This run uses the IHP SG13G2 PDK with a modified .lib file. The gates' delay, capacitance and power values were changed, so the results differ from those of the original IHP SG13G2. The other PDK files (.lef, .gds, wire RC) are unchanged.

`src/rtl/modulo_fold_encoder_if.sv`:
```
// Sample-in / code-out bundle of the modulo fold encoder.
// The sample source drives "master"; the encoder sits on "slave".
interface modulo_fold_encoder_if #(
  parameter int WIDTH = 24
);
  logic             clk_en;
  logic             valid_in;
  logic [WIDTH-1:0] x_in;
  logic             in_ready;
  logic             valid_out;
  logic [11:0]      adc_code;
  logic [WIDTH-1:0] y_out;
  logic [7:0]       fold_count;
  logic             overflow;

  modport master (
    output clk_en, valid_in, x_in,
    input  in_ready, valid_out, adc_code, y_out, fold_count, overflow
  );

  modport slave (
    input  clk_en, valid_in, x_in,
    output in_ready, valid_out, adc_code, y_out, fold_count, overflow
  );
endinterface

```
`src/rtl/modulo_fold_encoder.sv`:
```
// Forward model of a self-reset (modulo) ADC: folds a signed sample into
// [-LAMBDA, LAMBDA), reports the fold count k and the 12-bit code. Falling-edge design.
module modulo_fold_encoder #(
  parameter int               WIDTH           = 24,
  parameter int               FRACTIONAL_BITS = 16,
  parameter logic [WIDTH-1:0] LAMBDA          = 24'h00C000,
  parameter logic [31:0]      CODE_SCALE      = 32'h0AAAAAAB,
  parameter int               MAX_FOLDS       = 127
) (
  input logic                  clk,
  input logic                  reset,
  modulo_fold_encoder_if.slave bus
);

  // One guard bit above WIDTH so that adding or removing 2*lambda never wraps.
  localparam logic signed [WIDTH:0] ONE_W     = {{WIDTH{1'b0}}, 1'b1};
  localparam logic signed [WIDTH:0] LAM_W     = {1'b0, LAMBDA};
  localparam logic signed [WIDTH:0] NEG_LAM_W = -LAM_W;
  localparam logic signed [WIDTH:0] TWO_LAM_W = LAM_W + LAM_W;
  localparam logic signed [WIDTH:0] LAM_M1_W  = LAM_W - ONE_W;
  localparam logic signed [7:0]     K_MAX     = 8'(MAX_FOLDS);
  localparam logic signed [7:0]     K_MIN     = -K_MAX;

  if (FRACTIONAL_BITS >= WIDTH) begin : g_format_check
    $error("modulo_fold_encoder: FRACTIONAL_BITS must be below WIDTH");
  end

  typedef enum logic [1:0] {
    ST_IDLE = 2'd0,
    ST_FOLD = 2'd1,
    ST_MUL  = 2'd2,
    ST_OUT  = 2'd3
  } state_e;

  state_e                  state_r;
  state_e                  state_nxt_s;
  logic signed [WIDTH:0]   acc_r;
  logic signed [WIDTH:0]   acc_nxt_s;
  logic signed [7:0]       k_r;
  logic signed [7:0]       k_nxt_s;
  logic                    ovf_r;
  logic                    ovf_nxt_s;
  logic [49:0]             prod_r;
  logic                    in_ready_r;
  logic                    valid_out_r;
  logic [11:0]             adc_code_r;
  logic [WIDTH-1:0]        y_out_r;
  logic [7:0]              fold_count_r;
  logic                    overflow_r;

  logic                    accept_s;
  logic signed [WIDTH:0]   x_ext_s;
  logic [17:0]             offset_s;
  logic [49:0]             prod_s;
  logic [11:0]             code_sat_s;

  assign accept_s = bus.clk_en & bus.valid_in & in_ready_r;
  assign x_ext_s  = {bus.x_in[WIDTH-1], bus.x_in};

  // (acc + lambda) lies in [0, 2*lambda) once folded, so 18 unsigned bits suffice.
  assign offset_s = 18'(acc_r + LAM_W);
  assign prod_s   = {32'd0, offset_s} * {18'd0, CODE_SCALE};

  // Saturate the scaled code to the 12-bit ADC range.
  always_comb begin
    code_sat_s = 12'd0;
    if (|prod_r[49:44]) begin
      code_sat_s = 12'hFFF;
    end else begin
      code_sat_s = prod_r[43:32];
    end
  end

  // Next-state and fold-step datapath.
  always_comb begin
    state_nxt_s = state_r;
    acc_nxt_s   = acc_r;
    k_nxt_s     = k_r;
    ovf_nxt_s   = ovf_r;
    case (state_r)
      ST_IDLE, ST_OUT: begin
        if (accept_s) begin
          state_nxt_s = ST_FOLD;
          acc_nxt_s   = x_ext_s;
          k_nxt_s     = 8'sd0;
          ovf_nxt_s   = 1'b0;
        end else begin
          state_nxt_s = ST_IDLE;
        end
      end
      ST_FOLD: begin
        if (acc_r >= LAM_W) begin
          if (k_r == K_MAX) begin
            acc_nxt_s   = LAM_M1_W;
            ovf_nxt_s   = 1'b1;
            state_nxt_s = ST_MUL;
          end else begin
            acc_nxt_s = acc_r - TWO_LAM_W;
            k_nxt_s   = k_r + 8'sd1;
          end
        end else if (acc_r < NEG_LAM_W) begin
          if (k_r == K_MIN) begin
            acc_nxt_s   = NEG_LAM_W;
            ovf_nxt_s   = 1'b1;
            state_nxt_s = ST_MUL;
          end else begin
            acc_nxt_s = acc_r + TWO_LAM_W;
            k_nxt_s   = k_r - 8'sd1;
          end
        end else begin
          state_nxt_s = ST_MUL;
        end
      end
      ST_MUL: begin
        state_nxt_s = ST_OUT;
      end
      default: begin
        state_nxt_s = ST_IDLE;
      end
    endcase
  end

  // State register; clk_en low freezes the machine.
  always_ff @(negedge clk or negedge reset) begin
    if (!reset) begin
      state_r <= ST_IDLE;
    end else if (bus.clk_en) begin
      state_r <= state_nxt_s;
    end
  end

  // Working registers and registered outputs.
  always_ff @(negedge clk or negedge reset) begin
    if (!reset) begin
      acc_r        <= '0;
      k_r          <= 8'sd0;
      ovf_r        <= 1'b0;
      prod_r       <= 50'd0;
      in_ready_r   <= 1'b1;
      valid_out_r  <= 1'b0;
      adc_code_r   <= 12'd0;
      y_out_r      <= '0;
      fold_count_r <= 8'd0;
      overflow_r   <= 1'b0;
    end else if (bus.clk_en) begin
      acc_r       <= acc_nxt_s;
      k_r         <= k_nxt_s;
      ovf_r       <= ovf_nxt_s;
      // Ready during OUT as well, so a new sample can enter as valid_out rises.
      in_ready_r  <= (state_nxt_s == ST_IDLE) || (state_nxt_s == ST_OUT);
      valid_out_r <= (state_r == ST_OUT);
      if (state_r == ST_MUL) begin
        prod_r <= prod_s;
      end
      if (state_r == ST_OUT) begin
        adc_code_r   <= code_sat_s;
        y_out_r      <= acc_r[WIDTH-1:0];
        fold_count_r <= k_r;
        overflow_r   <= ovf_r;
      end
    end
  end

  assign bus.in_ready   = in_ready_r;
  assign bus.valid_out  = valid_out_r;
  assign bus.adc_code   = adc_code_r;
  assign bus.y_out      = y_out_r;
  assign bus.fold_count = fold_count_r;
  assign bus.overflow   = overflow_r;

endmodule

```
`src/flat_wrapper.sv`:
```
// flat-port wrapper written by rule: the top's interface ports become plain ports
module modulo_fold_encoder_flat 
#(
  parameter int               WIDTH           = 24,
  parameter int               FRACTIONAL_BITS = 16,
  parameter logic [WIDTH-1:0] LAMBDA          = 24'h00C000,
  parameter logic [31:0]      CODE_SCALE      = 32'h0AAAAAAB,
  parameter int               MAX_FOLDS       = 127
)
  (clk, reset, bus_clk_en, bus_valid_in, bus_x_in, bus_in_ready, bus_valid_out, bus_adc_code, bus_y_out, bus_fold_count, bus_overflow);
  modulo_fold_encoder_if #(.WIDTH(WIDTH)) bus_i ();
  input logic clk;
  input logic reset;
  input wire logic [$bits(bus_i.clk_en)-1:0] bus_clk_en;
  input wire logic [$bits(bus_i.valid_in)-1:0] bus_valid_in;
  input wire logic [$bits(bus_i.x_in)-1:0] bus_x_in;
  output wire logic [$bits(bus_i.in_ready)-1:0] bus_in_ready;
  output wire logic [$bits(bus_i.valid_out)-1:0] bus_valid_out;
  output wire logic [$bits(bus_i.adc_code)-1:0] bus_adc_code;
  output wire logic [$bits(bus_i.y_out)-1:0] bus_y_out;
  output wire logic [$bits(bus_i.fold_count)-1:0] bus_fold_count;
  output wire logic [$bits(bus_i.overflow)-1:0] bus_overflow;
  assign bus_i.clk_en = bus_clk_en;
  assign bus_i.valid_in = bus_valid_in;
  assign bus_i.x_in = bus_x_in;
  assign bus_in_ready = bus_i.in_ready;
  assign bus_valid_out = bus_i.valid_out;
  assign bus_adc_code = bus_i.adc_code;
  assign bus_y_out = bus_i.y_out;
  assign bus_fold_count = bus_i.fold_count;
  assign bus_overflow = bus_i.overflow;
  modulo_fold_encoder #(.WIDTH(WIDTH), .FRACTIONAL_BITS(FRACTIONAL_BITS), .LAMBDA(LAMBDA), .CODE_SCALE(CODE_SCALE), .MAX_FOLDS(MAX_FOLDS)) u_core (.clk(clk), .reset(reset), .bus(bus_i));
endmodule
```
`config.mk`:
```
export PLATFORM = ihp-sg13g2
export DESIGN_NAME = modulo_fold_encoder_flat
export DESIGN_NICKNAME = d
export VERILOG_FILES = /design/src/rtl/modulo_fold_encoder_if.sv /design/src/rtl/modulo_fold_encoder.sv /design/src/flat_wrapper.sv
export SDC_FILE = /design/constraint.sdc
export NUM_CORES = 1
export LEC_CHECK = 0
export BUFFER_PORTS_ARGS = -buffer_cell sg13g2_buf_2
export CORE_UTILIZATION = 50
export DETAILED_ROUTE_END_ITERATION = 8
export GPL_TIMING_DRIVEN = 0
export LIB_FILES = /design/modified/sg13g2_stdcell_typ_1p20V_25C.lib
export PLACE_DENSITY = 0.77
export RECOVER_POWER = 100
export REMOVE_ABC_BUFFERS = 1
export SLEW_MARGIN = 15
export SYNTH_ARGS = -nofsm -noshare
export SYNTH_HDL_FRONTEND = slang
export SYNTH_SLANG_ARGS = --single-unit
```
`constraint.sdc`:
```
create_clock -name clk -period 2.6 [get_ports clk]
set_input_delay 0.39 -clock clk [delete_from_list [all_inputs] [get_ports clk]]
set_output_delay 0.39 -clock clk [all_outputs]
set_load 0.01 [all_outputs]
```
`ihp-sg13g2_excerpts/config.mk`:
```
# Some lines of ihp-sg13g2/config.mk
# A value set with ?= is a default, which the design's own settings replace.
export DONT_USE_CELLS += \
sg13g2_lgcp_1 \
sg13g2_sighold \
sg13g2_slgcp_1 \
sg13g2_dfrbp_2
export IO_PLACER_V ?= Metal2
export IO_PLACER_H ?= Metal3
export CORE_MARGIN ?= 17.5
export PLACE_DENSITY ?= 0.65
export MIN_ROUTING_LAYER    ?= Metal2
export MAX_ROUTING_LAYER    ?= Metal5
```
`ihp-sg13g2_excerpts/tech.lef`:
```
# Some lines of ihp-sg13g2/lef/sg13g2_tech.lef
LAYER Metal2
  TYPE ROUTING ;
  DIRECTION VERTICAL ;
  PITCH 0.48 ;
  WIDTH 0.20 ;
END Metal2
LAYER Metal3
  TYPE ROUTING ;
  DIRECTION HORIZONTAL ;
  PITCH 0.42 ;
  WIDTH 0.20 ;
END Metal3
LAYER Metal4
  TYPE ROUTING ;
  DIRECTION VERTICAL ;
  PITCH 0.48 ;
  WIDTH 0.20 ;
END Metal4
LAYER Metal5
  TYPE ROUTING ;
  DIRECTION HORIZONTAL ;
  PITCH 0.42 ;
  WIDTH 0.20 ;
END Metal5
# Some lines of ihp-sg13g2/lef/sg13g2_stdcell.lef
SITE CoreSite
  CLASS CORE ;
  SIZE 0.48 BY 3.78 ;
END CoreSite
```
`ihp-sg13g2_excerpts/setRC.tcl`:
```
# Some lines of ihp-sg13g2/setRC.tcl
# kohm/um and pF/um, for estimates until the routed wires are extracted.
set_layer_rc -layer Metal2 -resistance 2.53519E-03 -capacitance 1.69121E-04
set_layer_rc -layer Metal3 -resistance 1.54329E-03 -capacitance 1.82832E-04
set_layer_rc -layer Metal4 -resistance 6.31424E-04 -capacitance 1.66454E-04
set_layer_rc -layer Metal5 -resistance 6.84051E-04 -capacitance 8.57431E-05
set_wire_rc -signal -resistance 2.07259E-03 -capacitance 1.73072E-04
set_wire_rc -clock -resistance 2.48603E-03 -capacitance 1.44812E-04
```
`ihp-sg13g2_excerpts/modified/cells.lib`:
```
/* modified .lib (not the original values) */
/* Excerpt of the modified library that the flow read. Cells: for some kinds of gate, the type with
   the most total area after synthesis (run 1). The tables are samples, cut to their first index
   points. Everything else is left out. */
/* /design/modified/sg13g2_stdcell_typ_1p20V_25C.lib (modified) */
library (sg13g2_stdcell_typ_1p20V_25C) {
  delay_model : table_lookup;
  capacitive_load_unit (1,pf);
  leakage_power_unit : "1pW";
  time_unit : "1ns";
  voltage_unit : "1V";
  nom_voltage : 1.2;
  power_lut_template (POWER_7x7ds1) {
    variable_1 : input_transition_time;
    variable_2 : total_output_net_capacitance;
  }
  lu_table_template (TIMING_DELAY_7x7ds1) {
    variable_1 : input_net_transition;
    variable_2 : total_output_net_capacitance;
  }
  power_lut_template (passive_POWER_7x1ds1) {
    variable_1 : input_transition_time;
  }
  cell (sg13g2_a21oi_1) {
    area : 9.072;
    cell_leakage_power : 92.7264;
    pin (Y) {
      direction : "output";
      function : "!((A1*A2)+B1)";
      timing () {
        related_pin : "A1";
        timing_sense : negative_unate;
        timing_type : combinational;
        cell_rise (TIMING_DELAY_7x7ds1) {
          index_1 ("0.0186, 0.0966, 0.174");
          index_2 ("0.001, 0.0234, 0.039");
          values ( \
            "0.0375282, 0.142962, 0.214989", \
            "0.0581182, 0.16893, 0.241295", \
            "0.0693893, 0.190762, 0.264048" \
          );
        }
      }
    }
    pin (A1) {
      direction : "input";
      capacitance : 0.0029235;
      rise_capacitance : 0.00289634;
      fall_capacitance : 0.00295066;
    }
    pin (A2) {
      direction : "input";
      capacitance : 0.00295801;
      rise_capacitance : 0.00300295;
      fall_capacitance : 0.00291307;
    }
    pin (B1) {
      direction : "input";
      capacitance : 0.00279194;
      rise_capacitance : 0.00286034;
      fall_capacitance : 0.00272356;
    }
  }
  cell (sg13g2_and2_1) {
    area : 9.072;
    cell_leakage_power : 111.464;
    pin (X) {
      direction : "output";
      function : "(A*B)";
      timing () {
        related_pin : "A";
        timing_sense : positive_unate;
        timing_type : combinational;
        cell_rise (TIMING_DELAY_7x7ds1) {
          index_1 ("0.0186, 0.0966");
          index_2 ("0.001, 0.0234");
          values ( \
            "0.052375, 0.106715", \
            "0.0778049, 0.132914" \
          );
        }
      }
    }
    pin (A) {
      direction : "input";
      capacitance : 0.00269511;
      rise_capacitance : 0.00269703;
      fall_capacitance : 0.00269318;
    }
    pin (B) {
      direction : "input";
      capacitance : 0.00268829;
      rise_capacitance : 0.00274487;
      fall_capacitance : 0.0026317;
    }
  }
  cell (sg13g2_buf_1) {
    area : 7.2576;
    cell_leakage_power : 67.2934;
    pin (X) {
      direction : "output";
      function : "A";
      timing () {
        related_pin : "A";
        timing_sense : positive_unate;
        timing_type : combinational;
        cell_rise (TIMING_DELAY_7x7ds1) {
          index_1 ("0.0186, 0.0966");
          index_2 ("0.001, 0.0234");
          values ( \
            "0.0288265, 0.0668827", \
            "0.0481251, 0.0865522" \
          );
        }
      }
    }
    pin (A) {
      direction : "input";
      capacitance : 0.00205968;
      rise_capacitance : 0.00208638;
      fall_capacitance : 0.00203299;
    }
  }
  cell (sg13g2_dfrbpq_1) {
    area : 48.9888;
    cell_leakage_power : 433.939;
    pin (Q) {
      direction : "output";
      function : "IQ";
      timing () {
        related_pin : "CLK";
        timing_sense : non_unate;
        timing_type : rising_edge;
        cell_rise (TIMING_DELAY_7x7ds1) {
          index_1 ("0.0186, 0.0966");
          index_2 ("0.001, 0.0234");
          values ( \
            "0.115671, 0.163951", \
            "0.143473, 0.192179" \
          );
        }
      }
    }
    pin (CLK) {
      direction : "input";
      capacitance : 0.00301895;
      rise_capacitance : 0.00323659;
      fall_capacitance : 0.00276504;
      internal_power () {
        rise_power (passive_POWER_7x1ds1) {
          index_1 ("0.0186, 0.0966");
          values ( \
            "0.00972118, 0.00938124" \
          );
        }
      }
    }
    pin (D) {
      direction : "input";
      capacitance : 0.00154739;
      rise_capacitance : 0.00153639;
      fall_capacitance : 0.00155839;
    }
    pin (RESET_B) {
      direction : "input";
      capacitance : 0.00554446;
      rise_capacitance : 0.00555528;
      fall_capacitance : 0.00553543;
    }
    ff (IQ,IQN) {
      clear : "RESET_B'";
      clocked_on : "CLK";
      next_state : "D";
    }
  }
  cell (sg13g2_inv_1) {
    area : 5.4432;
    cell_leakage_power : 65.5233;
    pin (Y) {
      direction : "output";
      function : "!(A)";
      timing () {
        related_pin : "A";
        timing_sense : negative_unate;
        timing_type : combinational;
        cell_rise (TIMING_DELAY_7x7ds1) {
          index_1 ("0.0186, 0.0966, 0.174");
          index_2 ("0.001, 0.0234, 0.039");
          values ( \
            "0.0211816, 0.0874438, 0.131981", \
            "0.0410284, 0.1312, 0.177512", \
            "0.0509431, 0.165861, 0.217574" \
          );
        }
      }
    }
    pin (A) {
      direction : "input";
      capacitance : 0.00289612;
      rise_capacitance : 0.00294839;
      fall_capacitance : 0.00284387;
    }
  }
  cell (sg13g2_mux2_1) {
    area : 18.144;
    cell_leakage_power : 172.437;
    pin (X) {
      direction : "output";
      function : "(!S*A0)+(S*A1)";
      timing () {
        related_pin : "A0";
        timing_sense : positive_unate;
        timing_type : combinational;
        cell_rise (TIMING_DELAY_7x7ds1) {
          index_1 ("0.0186, 0.0966, 0.174");
          index_2 ("0.001, 0.0234, 0.039");
          values ( \
            "0.0769849, 0.1458, 0.189055", \
            "0.111591, 0.18073, 0.22408", \
            "0.13514, 0.20515, 0.248638" \
          );
        }
      }
    }
    pin (A0) {
      direction : "input";
      capacitance : 0.00278055;
      rise_capacitance : 0.00282301;
      fall_capacitance : 0.00273808;
    }
    pin (A1) {
      direction : "input";
      capacitance : 0.00288461;
      rise_capacitance : 0.0029269;
      fall_capacitance : 0.00284232;
    }
    pin (S) {
      direction : "input";
      capacitance : 0.00505031;
      rise_capacitance : 0.00509659;
      fall_capacitance : 0.00500403;
    }
  }
  cell (sg13g2_nand2_1) {
    area : 7.2576;
    cell_leakage_power : 82.8705;
    pin (Y) {
      direction : "output";
      function : "!(A*B)";
      timing () {
        related_pin : "A";
        timing_sense : negative_unate;
        timing_type : combinational;
        cell_rise (TIMING_DELAY_7x7ds1) {
          index_1 ("0.0186, 0.0966, 0.174");
          index_2 ("0.001, 0.0234, 0.039");
          values ( \
            "0.0129493, 0.0495104, 0.0741547", \
            "0.0249122, 0.0738224, 0.0993459", \
            "0.0308822, 0.0930856, 0.121657" \
          );
        }
      }
    }
    pin (A) {
      direction : "input";
      capacitance : 0.00337654;
      rise_capacitance : 0.00342534;
      fall_capacitance : 0.00332774;
    }
    pin (B) {
      direction : "input";
      capacitance : 0.0034844;
      rise_capacitance : 0.00362236;
      fall_capacitance : 0.00334643;
    }
  }
  cell (sg13g2_nor2_1) {
    area : 7.2576;
    cell_leakage_power : 72.1434;
    pin (Y) {
      direction : "output";
      function : "!(A+B)";
      timing () {
        related_pin : "A";
        timing_sense : negative_unate;
        timing_type : combinational;
        cell_rise (TIMING_DELAY_7x7ds1) {
          index_1 ("0.0186, 0.0966");
          index_2 ("0.001, 0.0234, 0.039");
          values ( \
            "0.0322999, 0.133146, 0.202276", \
            "0.0505202, 0.157111, 0.226473" \
          );
        }
      }
    }
    pin (A) {
      direction : "input";
      capacitance : 0.00243254;
      rise_capacitance : 0.00240974;
      fall_capacitance : 0.00245534;
    }
    pin (B) {
      direction : "input";
      capacitance : 0.00233525;
      rise_capacitance : 0.00239422;
      fall_capacitance : 0.00227627;
    }
  }
  cell (sg13g2_o21ai_1) {
    area : 9.072;
    cell_leakage_power : 116.509;
    pin (Y) {
      direction : "output";
      function : "!((A1+A2)*B1)";
      timing () {
        related_pin : "A1";
        timing_sense : negative_unate;
        timing_type : combinational;
        cell_rise (TIMING_DELAY_7x7ds1) {
          index_1 ("0.0186, 0.0966");
          index_2 ("0.001, 0.0234");
          values ( \
            "0.0454522, 0.152066", \
            "0.0648368, 0.174102" \
          );
        }
      }
      internal_power () {
        related_pin : "B1";
        rise_power (POWER_7x7ds1) {
          index_1 ("0.0186, 0.0966");
          index_2 ("0.001, 0.0234, 0.039");
          values ( \
            "0.00105295, 0.00137225, 0.00136751", \
            "0.00095759, 0.0012255, 0.00124973" \
          );
        }
      }
    }
    pin (A1) {
      direction : "input";
      capacitance : 0.0032704;
      rise_capacitance : 0.00336025;
      fall_capacitance : 0.00318055;
    }
    pin (A2) {
      direction : "input";
      capacitance : 0.00324038;
      rise_capacitance : 0.00342171;
      fall_capacitance : 0.00305905;
    }
    pin (B1) {
      direction : "input";
      capacitance : 0.00311334;
      rise_capacitance : 0.00320063;
      fall_capacitance : 0.00302605;
    }
  }
  cell (sg13g2_or2_1) {
    area : 9.072;
    cell_leakage_power : 86.1713;
    pin (X) {
      direction : "output";
      function : "(A+B)";
      timing () {
        related_pin : "A";
        timing_sense : positive_unate;
        timing_type : combinational;
        cell_rise (TIMING_DELAY_7x7ds1) {
          index_1 ("0.0186, 0.0966, 0.174");
          index_2 ("0.001, 0.0234, 0.039");
          values ( \
            "0.0377657, 0.0819685, 0.111069", \
            "0.0626654, 0.107219, 0.136354", \
            "0.078723, 0.123859, 0.152967" \
          );
        }
      }
    }
    pin (A) {
      direction : "input";
      capacitance : 0.00202437;
      rise_capacitance : 0.00201663;
      fall_capacitance : 0.00203212;
    }
    pin (B) {
      direction : "input";
      capacitance : 0.00188364;
      rise_capacitance : 0.00192615;
      fall_capacitance : 0.00184112;
    }
  }
  cell (sg13g2_xnor2_1) {
    area : 14.5152;
    cell_leakage_power : 114.913;
    pin (Y) {
      direction : "output";
      function : "!(A^B)";
      timing () {
        related_pin : "A";
        timing_sense : non_unate;
        timing_type : combinational;
        cell_rise (TIMING_DELAY_7x7ds1) {
          index_1 ("0.0186, 0.0966, 0.174");
          index_2 ("0.001, 0.0234");
          values ( \
            "0.0391652, 0.134219", \
            "0.0589952, 0.15738", \
            "0.071314, 0.177384" \
          );
        }
      }
      internal_power () {
        related_pin : "B";
        rise_power (POWER_7x7ds1) {
          index_1 ("0.0186, 0.0966");
          index_2 ("0.001, 0.0234");
          values ( \
            "0.00540917, 0.00538669", \
            "0.00517988, 0.00528708" \
          );
        }
      }
    }
    pin (A) {
      direction : "input";
      capacitance : 0.0047223;
      rise_capacitance : 0.00475018;
      fall_capacitance : 0.00469442;
    }
    pin (B) {
      direction : "input";
      capacitance : 0.00427418;
      rise_capacitance : 0.00429207;
      fall_capacitance : 0.00425629;
    }
  }
}
```
# results with the modified .lib
# == The excerpt's cells in the synthesized netlist (run 1) ==
# synth_cells_by_type
cell_type,count,total_area_um2
dfrbpq_1,97,4751.9
o21ai_1,205,1859.8
xnor2_1,127,1843.4
a21oi_1,145,1315.4
buf_1,166,1204.8
nand2_1,158,1146.7
nor2_1,118,856.4
mux2_1,41,743.9
and2_1,47,426.4
or2_1,29,263.1
inv_1,45,244.9
other types (25),410,4677.6
total,1588,19334.4

# results with the modified .lib
==> results of run 1 <==
[final timing paths]
check	cells past startpoint	slack [ns]	end
setup / recovery	13	0.04	u_core.acc_r[10]
hold / removal	2	0.19	u_core.bus.y_out[17]
setup reg to reg	27	0.07	u_core.prod_r[42]
hold reg to reg	2	0.19	u_core.bus.y_out[17]
max in group asynchronous	4	0.51	u_core.bus.y_out[0]
min in group asynchronous	2	1.75	u_core.bus.y_out[15]
[worst min-delay path, cell delays in order, from the launching register on]
cell	delay, ns
dfrbpq_1	0.13
nand2_1	0.02
o21ai_1	0.02
[repair_timing]
item,4_1_cts,5_1_grt
resized for setup,12,32
hold buffers,0,0
setup buffers,27,31
pin swaps,15,30
endpoints found under the setup margin,13,17
endpoints found under the hold margin,0,0
[through the flow]
| stage | setup TNS [ns] | cells | setup WS, ns |
|---|---|---|---|
| floorplan | -3.18 | 1386 | -0.103 |
| finish | 0 | 1801 | 0.0368 |
| CTS | 0 | 1771 | 0.00113 |
| detailed placement | -4.35 | 1616 | -0.424 |
| global route | -0.130 | 1801 | -0.0392 |
| global placement | -32.97 | 1460 | -0.800 |
[cell usage in the layout, fill, tap and decap left out, types with 42 or more instances in the layout]
cell,count
xor2_1,48
o21ai_1,205
and2_1,45
nor2_1,115
buf_1,227
nand2_1,157
a21oi_1,140
xnor2_1,127
inv_1,156
nor3_1,42
a22oi_1,45
dfrbpq_1,95
buf_2,58
[synthesized netlist by cell type (3+ instances only)]
cell | instances | share of area
o21ai_1 | 205 | 0.096
buf_1 | 166 | 0.062
nand2_1 | 158 | 0.059
a21oi_1 | 145 | 0.068
xnor2_1 | 127 | 0.095
nor2_1 | 118 | 0.044
dfrbpq_1 | 97 | 0.25
xor2_1 | 48 | 0.036
and2_1 | 47 | 0.022
a22oi_1 | 45 | 0.025
inv_1 | 45 | 0.013
nor3_1 | 43 | 0.020
mux2_1 | 41 | 0.038
nand3_1 | 41 | 0.019
nand2b_1 | 38 | 0.018
nor2b_1 | 38 | 0.018
a21o_1 | 35 | 0.023
buf_2 | 29 | 0.014
or2_1 | 29 | 0.014
a221oi_1 | 25 | 0.019
nand3b_1 | 11 | 0.0072
nand4_1 | 10 | 0.0056
nor4_1 | 9 | 0.0051
and3_1 | 8 | 0.0053
and4_1 | 7 | 0.0053
or3_1 | 6 | 0.0039
buf_4 | 3 | 0.0023
[cell type report]
| type | count | area (um2) | area share |
|---|---|---|---|
| flip-flops and latches | 97 | 4760 | 0.223 |
| repair buffers | 287 | 2200 | 0.103 |
| clock buffers | 17 | 749 | 0.0351 |
| multi-input cells | 1242 | 12800 | 0.598 |
| clock inverters | 112 | 610 | 0.0286 |
| inverters | 46 | 254 | 0.0119 |
[cell families (layout without fill, tap and decap cells)]
group / after synthesis / count (layout) / share of synthesized area
and+or+nand+nor: 567 / 567 / 0.250
muxes: 43 / 43 / 0.0415
buffers and inverters: 249 / 462 / 0.0987
DFF: 97 / 97 / 0.246
AOI/OAI and AO/OA: 457 / 457 / 0.233
xor gates and xnor gates: 175 / 175 / 0.131
[flip-flops by register name (all words and copies together), names as in the netlist]
signal	count
u_core.acc_r	25
u_core.bus.adc_code	12
u_core.bus.fold_count	8
u_core.bus.in_ready	1
u_core.bus.overflow	1
u_core.bus.valid_out	1
u_core.bus.y_out	24
u_core.k_r	8
u_core.ovf_r	1
u_core.prod_r	14
u_core.state_r	2
[routing by layer]
metal / track usage / vias up / wire [um]
Metal1: - / 5838 / -
Metal2: 0.273 / 5370 / 22200
Metal3: 0.166 / 600 / 19500
Metal4: 0.00503 / 9 / 3670
Metal5: 0 / - / 35
==> impl_summary.log, run 1 <==
INFO  metric pins_over_their_fanout_limit = 1
INFO  metric synth_sequential_area_ratio = 0.246
INFO  metric number_of_global_route_vias_before_repair = 11000
INFO  metric global_route.overflow_total = 0
INFO  metric detail_route.first_pass.iterations = 5
INFO  metric path_cells = buf_2 > nor2b_1 > nor2_1 > a21oi_1 > nor2_1 > a21oi_1 > and2_1 > o21ai_1 > buf_1 > buf_2 > buf_1 > nor2b_1 > o21ai_1
INFO  metric violated_checks = max-fanout violations
INFO  metric placement.io_buffers = 74
INFO  metric worst_ep_required_time = 1.38 ns
INFO  metric worst_hold_startpoint = u_core.bus.y_out[17]
INFO  metric fin_nets = 1816
INFO  metric utilization = 0.564
INFO  metric cp_num_buf_inv = 4
INFO  metric slew_headroom = 0.830
INFO  metric diode_insertion_count_for_antenna_repair = 0
INFO  metric boundaryPins = 75
INFO  metric slowest_stage = nor2b_1
INFO  metric dpl.hpwl = 33800 um
INFO  metric slew_viol_final = 0
INFO  metric report.final.hold_viol_count = 0
INFO  metric routed_wl = 45400 um
INFO  metric syn_to_final_growth = 10.3%
INFO  metric fin_worst_skew = 0.0202 ns
INFO  metric gp_congestion = 0.493
INFO  metric cap_viol_max_count = 0
INFO  metric report.final.setup_viol = 0
INFO  metric core.rowCount = 51
INFO  metric rr_startpoint = u_core.acc_r[17]
INFO  metric final_area = 0.0213 mm2
INFO  metric crit_fanout = 8
INFO  metric detailed_place.area = 0.0195 mm2
INFO  metric cts-htree-levels = 4
INFO  metric actual_transition_at_the_worst_max_transition_pin = 0.427 ns
INFO  metric worst_hold_path_type = register to register
INFO  metric yosys_register_bits = 97
INFO  metric clk_pin_slew = 0.02 ns
INFO  metric syn_inst = 1588
INFO  metric rsz0062_at_grt = true
INFO  metric grt_pass1_wl = 70200 um
INFO  metric fill_cells = 2175
INFO  metric setup.worst_path.class = input port to register
INFO  metric clk_root_buffer_cell = buf_8
INFO  metric design.core.area = 0.0378 mm2
INFO  metric grt_antenna_before_repair = 0
INFO  metric die_y = 232 um
INFO  metric fraction_of_final_layout_cells_sized_beyond_drive_strength_1 = 0.0589
INFO  metric status = finished, violations left
INFO  metric crit_path_start_kind = input port
INFO  metric grt_util_all_layers = 0.108
INFO  metric critical_path_arrival = 1.34 ns
INFO  metric path_delay_family = simple AND/OR/NAND/NOR gates
INFO  metric synthesis.area_per_instance = 12.2 um2
INFO  metric cts_made_buffers = 17
INFO  metric grt_start_max_net_pins = 17
INFO  metric via_count = 11800
INFO  metric cts_max_path_buffers = 2
INFO  metric die-width = 232 um
INFO  metric worst_hold_slack = 0.194 ns
INFO  metric floorplan.tapcells = 0
INFO  metric die_area = 0.0537 mm2
INFO  metric synth_cell_type_count = 36
INFO  metric clkLatencyLatePin = 0.19 ns
INFO  metric clkSinkCount = 97
INFO  metric tritoncts_clock_tree = built
INFO  metric critPathLaunch = bus_valid_in
INFO  metric drtIter0Drc = 884
INFO  metric antenna_nets_post_route = 0
INFO  metric vias_per_cell = 6.56
INFO  metric cpPeakStageDelay = 0.11 ns
INFO  metric synth_ff_type = dfrbpq_1
INFO  metric start_util = 0.511
INFO  metric end_kind = register
INFO  metric synth.cell_area = 0.0193 mm2
INFO  metric detail_route.wl_per_cell = 25.2 um
INFO  metric drc = 0
INFO  metric ys_warn_count = 1
Power of run 1 is left out: the tool's default activity adds up to more than one toggle a clock period on the data nets, which glitch-free logic cannot reach.
==> run 2: changes to the inputs <==
--- a/config.mk
+++ b/config.mk
@@ -6,11 +6,13 @@
 export NUM_CORES = 1
 export LEC_CHECK = 0
 export BUFFER_PORTS_ARGS = -buffer_cell sg13g2_buf_2
-export CORE_UTILIZATION = 50
+export CELL_PAD_IN_SITES_DETAIL_PLACEMENT = 0
+export CELL_PAD_IN_SITES_GLOBAL_PLACEMENT = 1
+export CORE_UTILIZATION = 48
 export DETAILED_ROUTE_END_ITERATION = 8
 export GPL_TIMING_DRIVEN = 0
 export LIB_FILES = /design/modified/sg13g2_stdcell_typ_1p20V_25C.lib
-export PLACE_DENSITY = 0.77
+export PLACE_DENSITY = 0.92
 export RECOVER_POWER = 100
 export REMOVE_ABC_BUFFERS = 1
 export SLEW_MARGIN = 15
# results with the modified .lib
==> run 2 against run 1 <==
Effect of this change:
- sequential share of layout area fell by 0.13 points
- clock-buffer cell count unchanged
- the flow still finishes with violations (max-fanout violations)
- final area increased by 0.61%
- core utilization is 1.8 points lower
- worst setup slack improved by 0.068 ns
- global-route usage decreased by 0.12 points
==> impl_summary.log, run 2 (synthesis gave the netlist of run 1 again) <==
INFO  metric violated_checks = max-fanout violations
INFO  metric antenna_nets_post_route = 0 (unchanged)
INFO  metric number_of_global_route_vias_before_repair = 11100 (+1.7%)
INFO  metric final_area = 0.0215 mm2 (+0.61%)
INFO  metric largest_reg_flops = 25 (unchanged)
INFO  metric pins_over_their_fanout_limit = 1 (unchanged)
INFO  metric report.final.hold_viol_count = 0 (unchanged)
INFO  metric crit_fanout = 8 (unchanged)
INFO  metric crit_path_start_kind = input port
INFO  metric grt_util_all_layers = 0.107 (-0.00121)
INFO  metric layout_common_cells = buf_1 (236), o21ai_1 (205), nand2_1 (157)
INFO  metric grt_start_max_net_pins = 17 (unchanged)
INFO  metric global_route.overflow_total = 0 (unchanged)
INFO  metric boundaryPins = 75 (unchanged)
INFO  metric slew_viol_final = 0 (unchanged)
INFO  metric grt_antenna_before_repair = 0 (unchanged)
INFO  metric fill_cells = 2342 (+7.7%)
INFO  metric actual_transition_at_the_worst_max_transition_pin = 0.376 ns (-0.0513 ns)
INFO  metric clk_pin_slew = 0.03 ns (about the same)
INFO  metric rr_startpoint = u_core.acc_r[15]
INFO  metric floorplan.tapcells = 0 (unchanged)
INFO  metric regArea = 0.00476 mm2 (about the same)
INFO  metric slew_headroom = 0.850 (+0.0205)
INFO  metric cts_max_path_buffers = 2 (unchanged)
INFO  metric cts_made_buffers = 17 (unchanged)
INFO  metric drtIter0Drc = 1013 (+15%)
INFO  metric clkLatencyLatePin = 0.19 ns (about the same)
INFO  metric finalNonFillerCells = 1814 (+0.72%)
INFO  metric worst_r2r_endpoint = u_core.prod_r[39]
INFO  metric cts-htree-levels = 4 (unchanged)
INFO  metric cap_viol_max_count = 0 (unchanged)
INFO  metric max_freq = 0.403 GHz
INFO  metric final.setup.tns = 0 ns (unchanged)
INFO  metric mostFrequentLayoutCell = buf_1
INFO  metric drc = 0 (unchanged)
INFO  metric syn_to_final_growth = 11.0%
INFO  metric worst_hold_startpoint = u_core.bus.y_out[15]
INFO  metric die-width = 236 um (+1.8%)
INFO  metric die_y = 236 um (+1.8%)
INFO  metric start_util = 0.491 (-0.0194)
INFO  metric post_cts_hold_buffer_count = 0 (unchanged)
INFO  metric worst_hold_path_type = register to register
INFO  metric worst_ep_required_time = 1.39 ns (about the same)
INFO  metric core.rowCount = 52 (+2.0%)
INFO  metric critical_path_arrival = 1.28 ns (-0.06 ns)
INFO  metric detail_route.first_pass.iterations = 5 (unchanged)
INFO  metric end_kind = register
INFO  metric detailed_place.area = 0.0195 mm2 (+0.15%)
INFO  metric design.core.area = 0.0393 mm2 (+4.0%)
INFO  metric fin_nets = 1829 (+0.72%)
INFO  metric gp_congestion = 0.480 (-2.6%)
INFO  metric largest_register = u_core.acc_r
INFO  metric clkSinkCount = 97 (unchanged)
INFO  metric detail_route.wl_per_cell = 25.2 um (-0.21%)
INFO  metric placement.io_buffers = 74 (unchanged)
INFO  metric multiInputGateArea = 0.0128 mm2 (about the same)
INFO  metric tritoncts_clock_tree = built
INFO  metric dpl.hpwl = 35200 um (+4.4%)
INFO  metric status = finished, violations left
INFO  metric via_count = 11700 (-0.88%)
INFO  metric period_minus_slack = 2.50 ns
INFO  metric hold_path_end = u_core.bus.y_out[15]
INFO  metric finalCritPeriodShare = 0.960
INFO  metric diode_insertion_count_for_antenna_repair = 0 (unchanged)
INFO  metric fraction_of_final_layout_cells_sized_beyond_drive_strength_1 = 0.0601 (+0.00123)
INFO  metric report.final.setup_viol = 0 (unchanged)
INFO  metric setup.worst_path.class = input port to register
INFO  metric reg2reg_slack = 0.12 ns (+0.05 ns)
INFO  metric fin_worst_skew = 0.0199 ns (-0.000251 ns)
INFO  metric hold_depth = 2 (unchanged)
INFO  metric clk_root_buffer_cell = buf_8
INFO  metric vias_per_cell = 6.46 (-1.6%)
INFO  metric grt_pass1_wl = 71300 um (+1.6%)
INFO  metric die_area = 0.0556 mm2 (+3.5%)
INFO  metric routed_wl = 45600 um (+0.51%)
INFO  metric reg2reg_depth = 23 (-15%)
INFO  metric placedCellCount = 1620 (+0.25%)
run 2: cell types whose count changed in the layout (fill, tap and decap cells not counted), moves of 2 or more:
cell     change
nor2b_1      +2
and2_1       -2
buf_4        +5
and2_2       +2
buf_1        +9
nor2b_2      -2
run 2: what timing repair did:
action,4_1_cts,5_1_grt
cloned,0,0
setup endpoints to repair,13,16
pin swaps,20,31
setup buffers,28,41
gates resized for setup,12,39
run 2: critical path, stage by stage:
cell	delay (ns)
buf_1	0.03
nor2b_1	0.10
nor2_1	0.05
a21oi_1	0.05
nor2_1	0.03
a21oi_1	0.07
and2_2	0.13
o21ai_1	0.04
buf_2	0.08
buf_1	0.09
buf_1	0.09
nor2b_1	0.07
o21ai_1	0.05
run 2: per-layer routing:
metal / GRT usage / wire length (um) / up-vias
Metal1: - / - / 5865
Metal2: 0.264 / 23000 / 5390
Metal3: 0.168 / 19900 / 450
Metal4: 0.00415 / 2690 / 8
Metal5: 0 / 26 / -
run 2: how the worst max path moves through the flow:
stage | from | end
after floorplan | bus_clk_en | u_core.bus.y_out[16]
after global placement | u_core.acc_r[12] | u_core.prod_r[44]
after detailed placement | u_core.acc_r[14] | u_core.prod_r[42]
after CTS | u_core.acc_r[14] | u_core.prod_r[39]
after global routing | u_core.acc_r[8] | u_core.prod_r[39]
final | bus_valid_in | u_core.acc_r[0]
run 2: stage by stage:
step | util | worst slack [ns] | hold slack (ns)
detailed placement | 0.496 | -0.473 | 0.189
global route | 0.546 | -0.0164 | 0.202
floorplan | - | -0.103 | 0.180
global placement | 0.467 | -0.962 | 0.188
CTS | 0.538 | 0.00289 | 0.194
finish | 0.546 | 0.105 | 0.193
run 2: cell type report:
| class | instances | share of cell area |
|---|---|---|
| Clock buffer | 17 | 0.0349 |
| Sequential cell | 97 | 0.222 |
| Multi-Input combinational cell | 1242 | 0.594 |
| Timing Repair Buffer | 300 | 0.109 |
| Inverter | 46 | 0.0120 |
| Clock inverter | 112 | 0.0284 |
Power of run 2 is left out for the same reason.
==> run 3: changes to the inputs <==
--- a/config.mk
+++ b/config.mk
@@ -5,10 +5,11 @@
 export SDC_FILE = /design/constraint.sdc
 export NUM_CORES = 1
 export LEC_CHECK = 0
+export ABC_AREA = 1
 export BUFFER_PORTS_ARGS = -buffer_cell sg13g2_buf_2
 export CELL_PAD_IN_SITES_DETAIL_PLACEMENT = 0
 export CELL_PAD_IN_SITES_GLOBAL_PLACEMENT = 1
-export CORE_UTILIZATION = 48
+export CORE_UTILIZATION = 47
 export DETAILED_ROUTE_END_ITERATION = 8
 export GPL_TIMING_DRIVEN = 0
 export LIB_FILES = /design/modified/sg13g2_stdcell_typ_1p20V_25C.lib
# results with the modified .lib
==> run 3 against run 2 <==
Effect of this change:
- the run still ends with max-fanout violations unresolved
- global-route usage down 1.2 points
- via count down 12%
- clock-buffer cell count unchanged
- synthesized area down 8.9%
- flip-flop and latch count unchanged
- cell count up 0.28%
- critical path type unchanged
==> impl_summary.log, run 3 <==
INFO  metric yosys_register_bits = 97 (unchanged)
INFO  metric grt_start_max_net_pins = 17 (unchanged)
INFO  metric detailed_place.area = 0.0183 mm2 (-6.3%)
INFO  metric status = finished, violations left
INFO  metric via_count = 10300 (-12%)
INFO  metric pins_over_their_fanout_limit = 1 (unchanged)
INFO  metric synth.cell_area = 0.0176 mm2 (-8.9%)
INFO  metric grt_antenna_before_repair = 0 (unchanged)
INFO  metric report.final.hold_viol_count = 0 (unchanged)
INFO  metric cpPeakStageDelay = 0.09 ns (-0.04 ns)
INFO  metric boundaryPins = 75 (unchanged)
INFO  metric worst_hold_slack = 0.198 ns (+0.00485 ns)
INFO  metric number_of_global_route_vias_before_repair = 9905 (-11%)
INFO  metric cts_max_path_buffers = 2 (unchanged)
INFO  metric drc = 0 (unchanged)
INFO  metric synthesis.area_per_instance = 11.1 um2 (-9.0%)
INFO  metric drtIter0Drc = 507 (-50%)
INFO  metric clk_root_buffer_cell = buf_8
INFO  metric post_synth_xor_area_fraction = 0.0898 (-0.0415)
INFO  metric fraction_of_final_layout_cells_sized_beyond_drive_strength_1 = 0.0841 (+0.0240)
INFO  metric fin_worst_skew = 0.0149 ns (-0.00502 ns)
INFO  metric cts_made_buffers = 17 (unchanged)
INFO  metric cts-htree-levels = 4 (unchanged)
INFO  metric actual_transition_at_the_worst_max_transition_pin = 0.261 ns (-0.115 ns)
INFO  metric setup.worst_path.class = input port to register
INFO  metric dpl.hpwl = 29600 um (-16%)
INFO  metric netlist_top_cells_area = dfrbpq_1 (27%), nand2_1 (21%), nand3_1 (9.1%), xnor2_1 (6.8%), o21ai_1 (6.4%)
INFO  metric synth_most_common_cell = nand2_1
INFO  metric mostFrequentLayoutCell = nand2_1
INFO  metric worst_slack = 0.108 ns (+0.00270 ns)
INFO  metric largest_reg_flops = 25 (unchanged)
INFO  metric critical_path_arrival = 1.29 ns (about the same)
INFO  metric reg2reg_slack = 0.29 ns (+0.17 ns)
INFO  metric detail_route.wl_per_cell = 20.4 um (-19%)
INFO  metric cell_accounting_for_the_most_synthesized_area = dfrbpq_1
INFO  metric floorplan.tapcells = 0 (unchanged)
INFO  metric grt_util_all_layers = 0.0948 (-0.0119)
INFO  metric tritoncts_clock_tree = built
INFO  metric fill_cells = 2241 (-4.3%)
INFO  metric pre_cts_slack = -0.304 ns (+0.169 ns)
INFO  metric synth-simple-area-share = 0.441 (+0.191)
INFO  metric crit_fanout = 8 (unchanged)
INFO  metric largest_register = u_core.acc_r
INFO  metric worst_ep_required_time = 1.39 ns (about the same)
INFO  metric design.core.area = 0.0365 mm2 (-7.3%)
INFO  metric worst_hold_path_type = register to register
INFO  metric synth_mux_area_frac = 0.00309 (-0.0384)
INFO  metric fin_nets = 1834 (+0.27%)
INFO  metric worst_path_most_repeated_cell = buf_2
INFO  metric syn_inst = 1590 (+0.13%)
INFO  metric synth_comb_area_leader = simple AND/OR/NAND/NOR gates
INFO  metric path_cells = buf_2 > inv_2 > a21oi_2 > nand2_1 > inv_1 > nand2_1 > buf_2 > inv_1 > buf_2 > nand2_2 > buf_2 > buf_1 > nor2_1 > buf_2 > nand2_1 > nand3_1
INFO  metric rsz0062_at_grt = false
INFO  metric start_util = 0.483 (-0.00858)
INFO  metric detail_route.first_pass.iterations = 5 (unchanged)
INFO  metric clkLatencyLatePin = 0.19 ns (about the same)
INFO  metric slowest_stage = buf_1
INFO  metric top_cell_types_by_occurrence_after_synthesis = nand2_1 (517), nand3_1 (176), inv_1 (156)
INFO  metric routed_wl = 37000 um (-19%)
INFO  metric synth_compound_area_frac = 0.113 (-0.119)
INFO  metric crit_path_start_kind = input port
INFO  metric die_y = 229 um (-3.0%)
INFO  metric core.rowCount = 50 (-3.8%)
INFO  metric clkSinkCount = 97 (unchanged)
INFO  metric antenna_nets_post_route = 0 (unchanged)
INFO  metric synth_top_area_share = 0.270 (+0.0241)
INFO  metric placement.io_buffers = 74 (unchanged)
INFO  metric final_area = 0.0196 mm2 (-8.5%)
INFO  metric cap_viol_max_count = 0 (unchanged)
INFO  metric critical_path_depth = 16 (+3)
INFO  metric global_route.overflow_total = 0 (unchanged)
INFO  metric die_area = 0.0522 mm2 (-6.0%)
INFO  metric slew_headroom = 0.896 (+0.0457)
INFO  metric ys_warn_count = 1 (unchanged)
INFO  metric cp_num_buf_inv = 9 (+5)
INFO  metric synth_cell_type_count = 34 (-5.6%)
INFO  metric diode_insertion_count_for_antenna_repair = 0 (unchanged)
INFO  metric synth_ff_type = dfrbpq_1
INFO  metric end_kind = register
INFO  metric grt_pass1_wl = 59700 um (-16%)
INFO  metric violated_checks = max-fanout violations
INFO  metric vias_per_cell = 5.64 (-13%)
INFO  metric synth_sequential_area_ratio = 0.270 (+0.0241)
INFO  metric report.final.setup_viol = 0 (unchanged)
INFO  metric gp_congestion = 0.489 (+1.9%)
INFO  metric slew_viol_final = 0 (unchanged)
INFO  metric reg2reg_depth = 30 (+30%)
INFO  metric post_cts_hold_buffer_count = 0 (unchanged)
INFO  metric syn_to_final_growth = 11.5%
INFO  metric layout_common_cells = nand2_1 (517), inv_1 (268), nand3_1 (176)
INFO  metric clk_pin_slew = 0.02 ns (about the same)
INFO  metric hold_depth = 2 (unchanged)
INFO  metric path_delay_family = buffers and inverters
INFO  metric die-width = 229 um (-3.0%)
[run 3: changes by cell type in the layout (fill, tap and decap cells not counted), moves of 41 or more]
cell / previous run / this run
a21oi_1: 140 / 44
inv_1: 156 / 268
buf_1: 236 / 117
nand2_1: 157 / 517
nand2_2: 1 / 55
a22oi_1: 45 / 4
o21ai_1: 205 / 124
xnor2_1: 127 / 83
nand3_1: 41 / 176
[run 3: through the flow]
| step | util | instances | setup TNS, ns |
|---|---|---|---|
| after global placement | 0.488 | 1616 | -92.74 |
| after global routing | 0.538 | 1819 | 0 |
| final | 0.538 | 1819 | 0 |
| after CTS | 0.539 | 1815 | 0 |
| after floorplan | - | 1542 | -38.00 |
| after detailed placement | 0.502 | 1687 | -4.42 |
[run 3: final cells by class]
class                      count  area [um2]  share of cell area
multi-input combinational   1275       11400               0.581
sequential                    97        4750               0.242
timing repair buffer         149        1150              0.0588
inverter                     169         954              0.0486
clock buffer                  17         749              0.0382
clock inverter               112         610              0.0311
[run 3: worst register-to-register path, delay by kind of cell (launching register included)]
family / cells / stage delay [ns]
and+or+nand+nor: 19 / 0.86
buffers and inverters: 6 / 0.67
xor gates and xnor gates: 2 / 0.25
DFF: 1 / 0.17
AOI/OAI and AO/OA: 3 / 0.28
[run 3: worst paths after layout]
check | startpoint | to
max reg2reg | u_core.acc_r[8] | u_core.prod_r[42]
max | bus_clk_en | u_core.acc_r[13]
min in group asynchronous | reset | u_core.acc_r[8]
max in group asynchronous | reset | u_core.bus.fold_count[0]
min reg2reg | u_core.prod_r[44] | u_core.prod_r[44]
min | u_core.prod_r[44] | u_core.prod_r[44]
[run 3: cell families after synthesis]
family / after synthesis
AND/OR/NAND/NOR: 960
buffers and inverters: 218
flip-flops: 97
AO/OA/AOI/OAI: 203
multiplexers: 3
XOR/XNOR: 109
[run 3: timing repair]
action | CTS | global route
pin swaps | 0 | 1
setup endpoints to repair | 15 | 27
resized for setup | 5 | 5
setup buffers | 0 | 4
[run 3: metal layers]
layer / vias up / global-route usage / routed length [um]
Metal2: 4467 / 0.236 / 19200
Metal3: 246 / 0.151 / 16400
Metal1: 5551 / - / -
Metal5: - / 0 / 0
Metal4: 2 / 0.000251 / 1400
Power of run 3 is left out for the same reason.
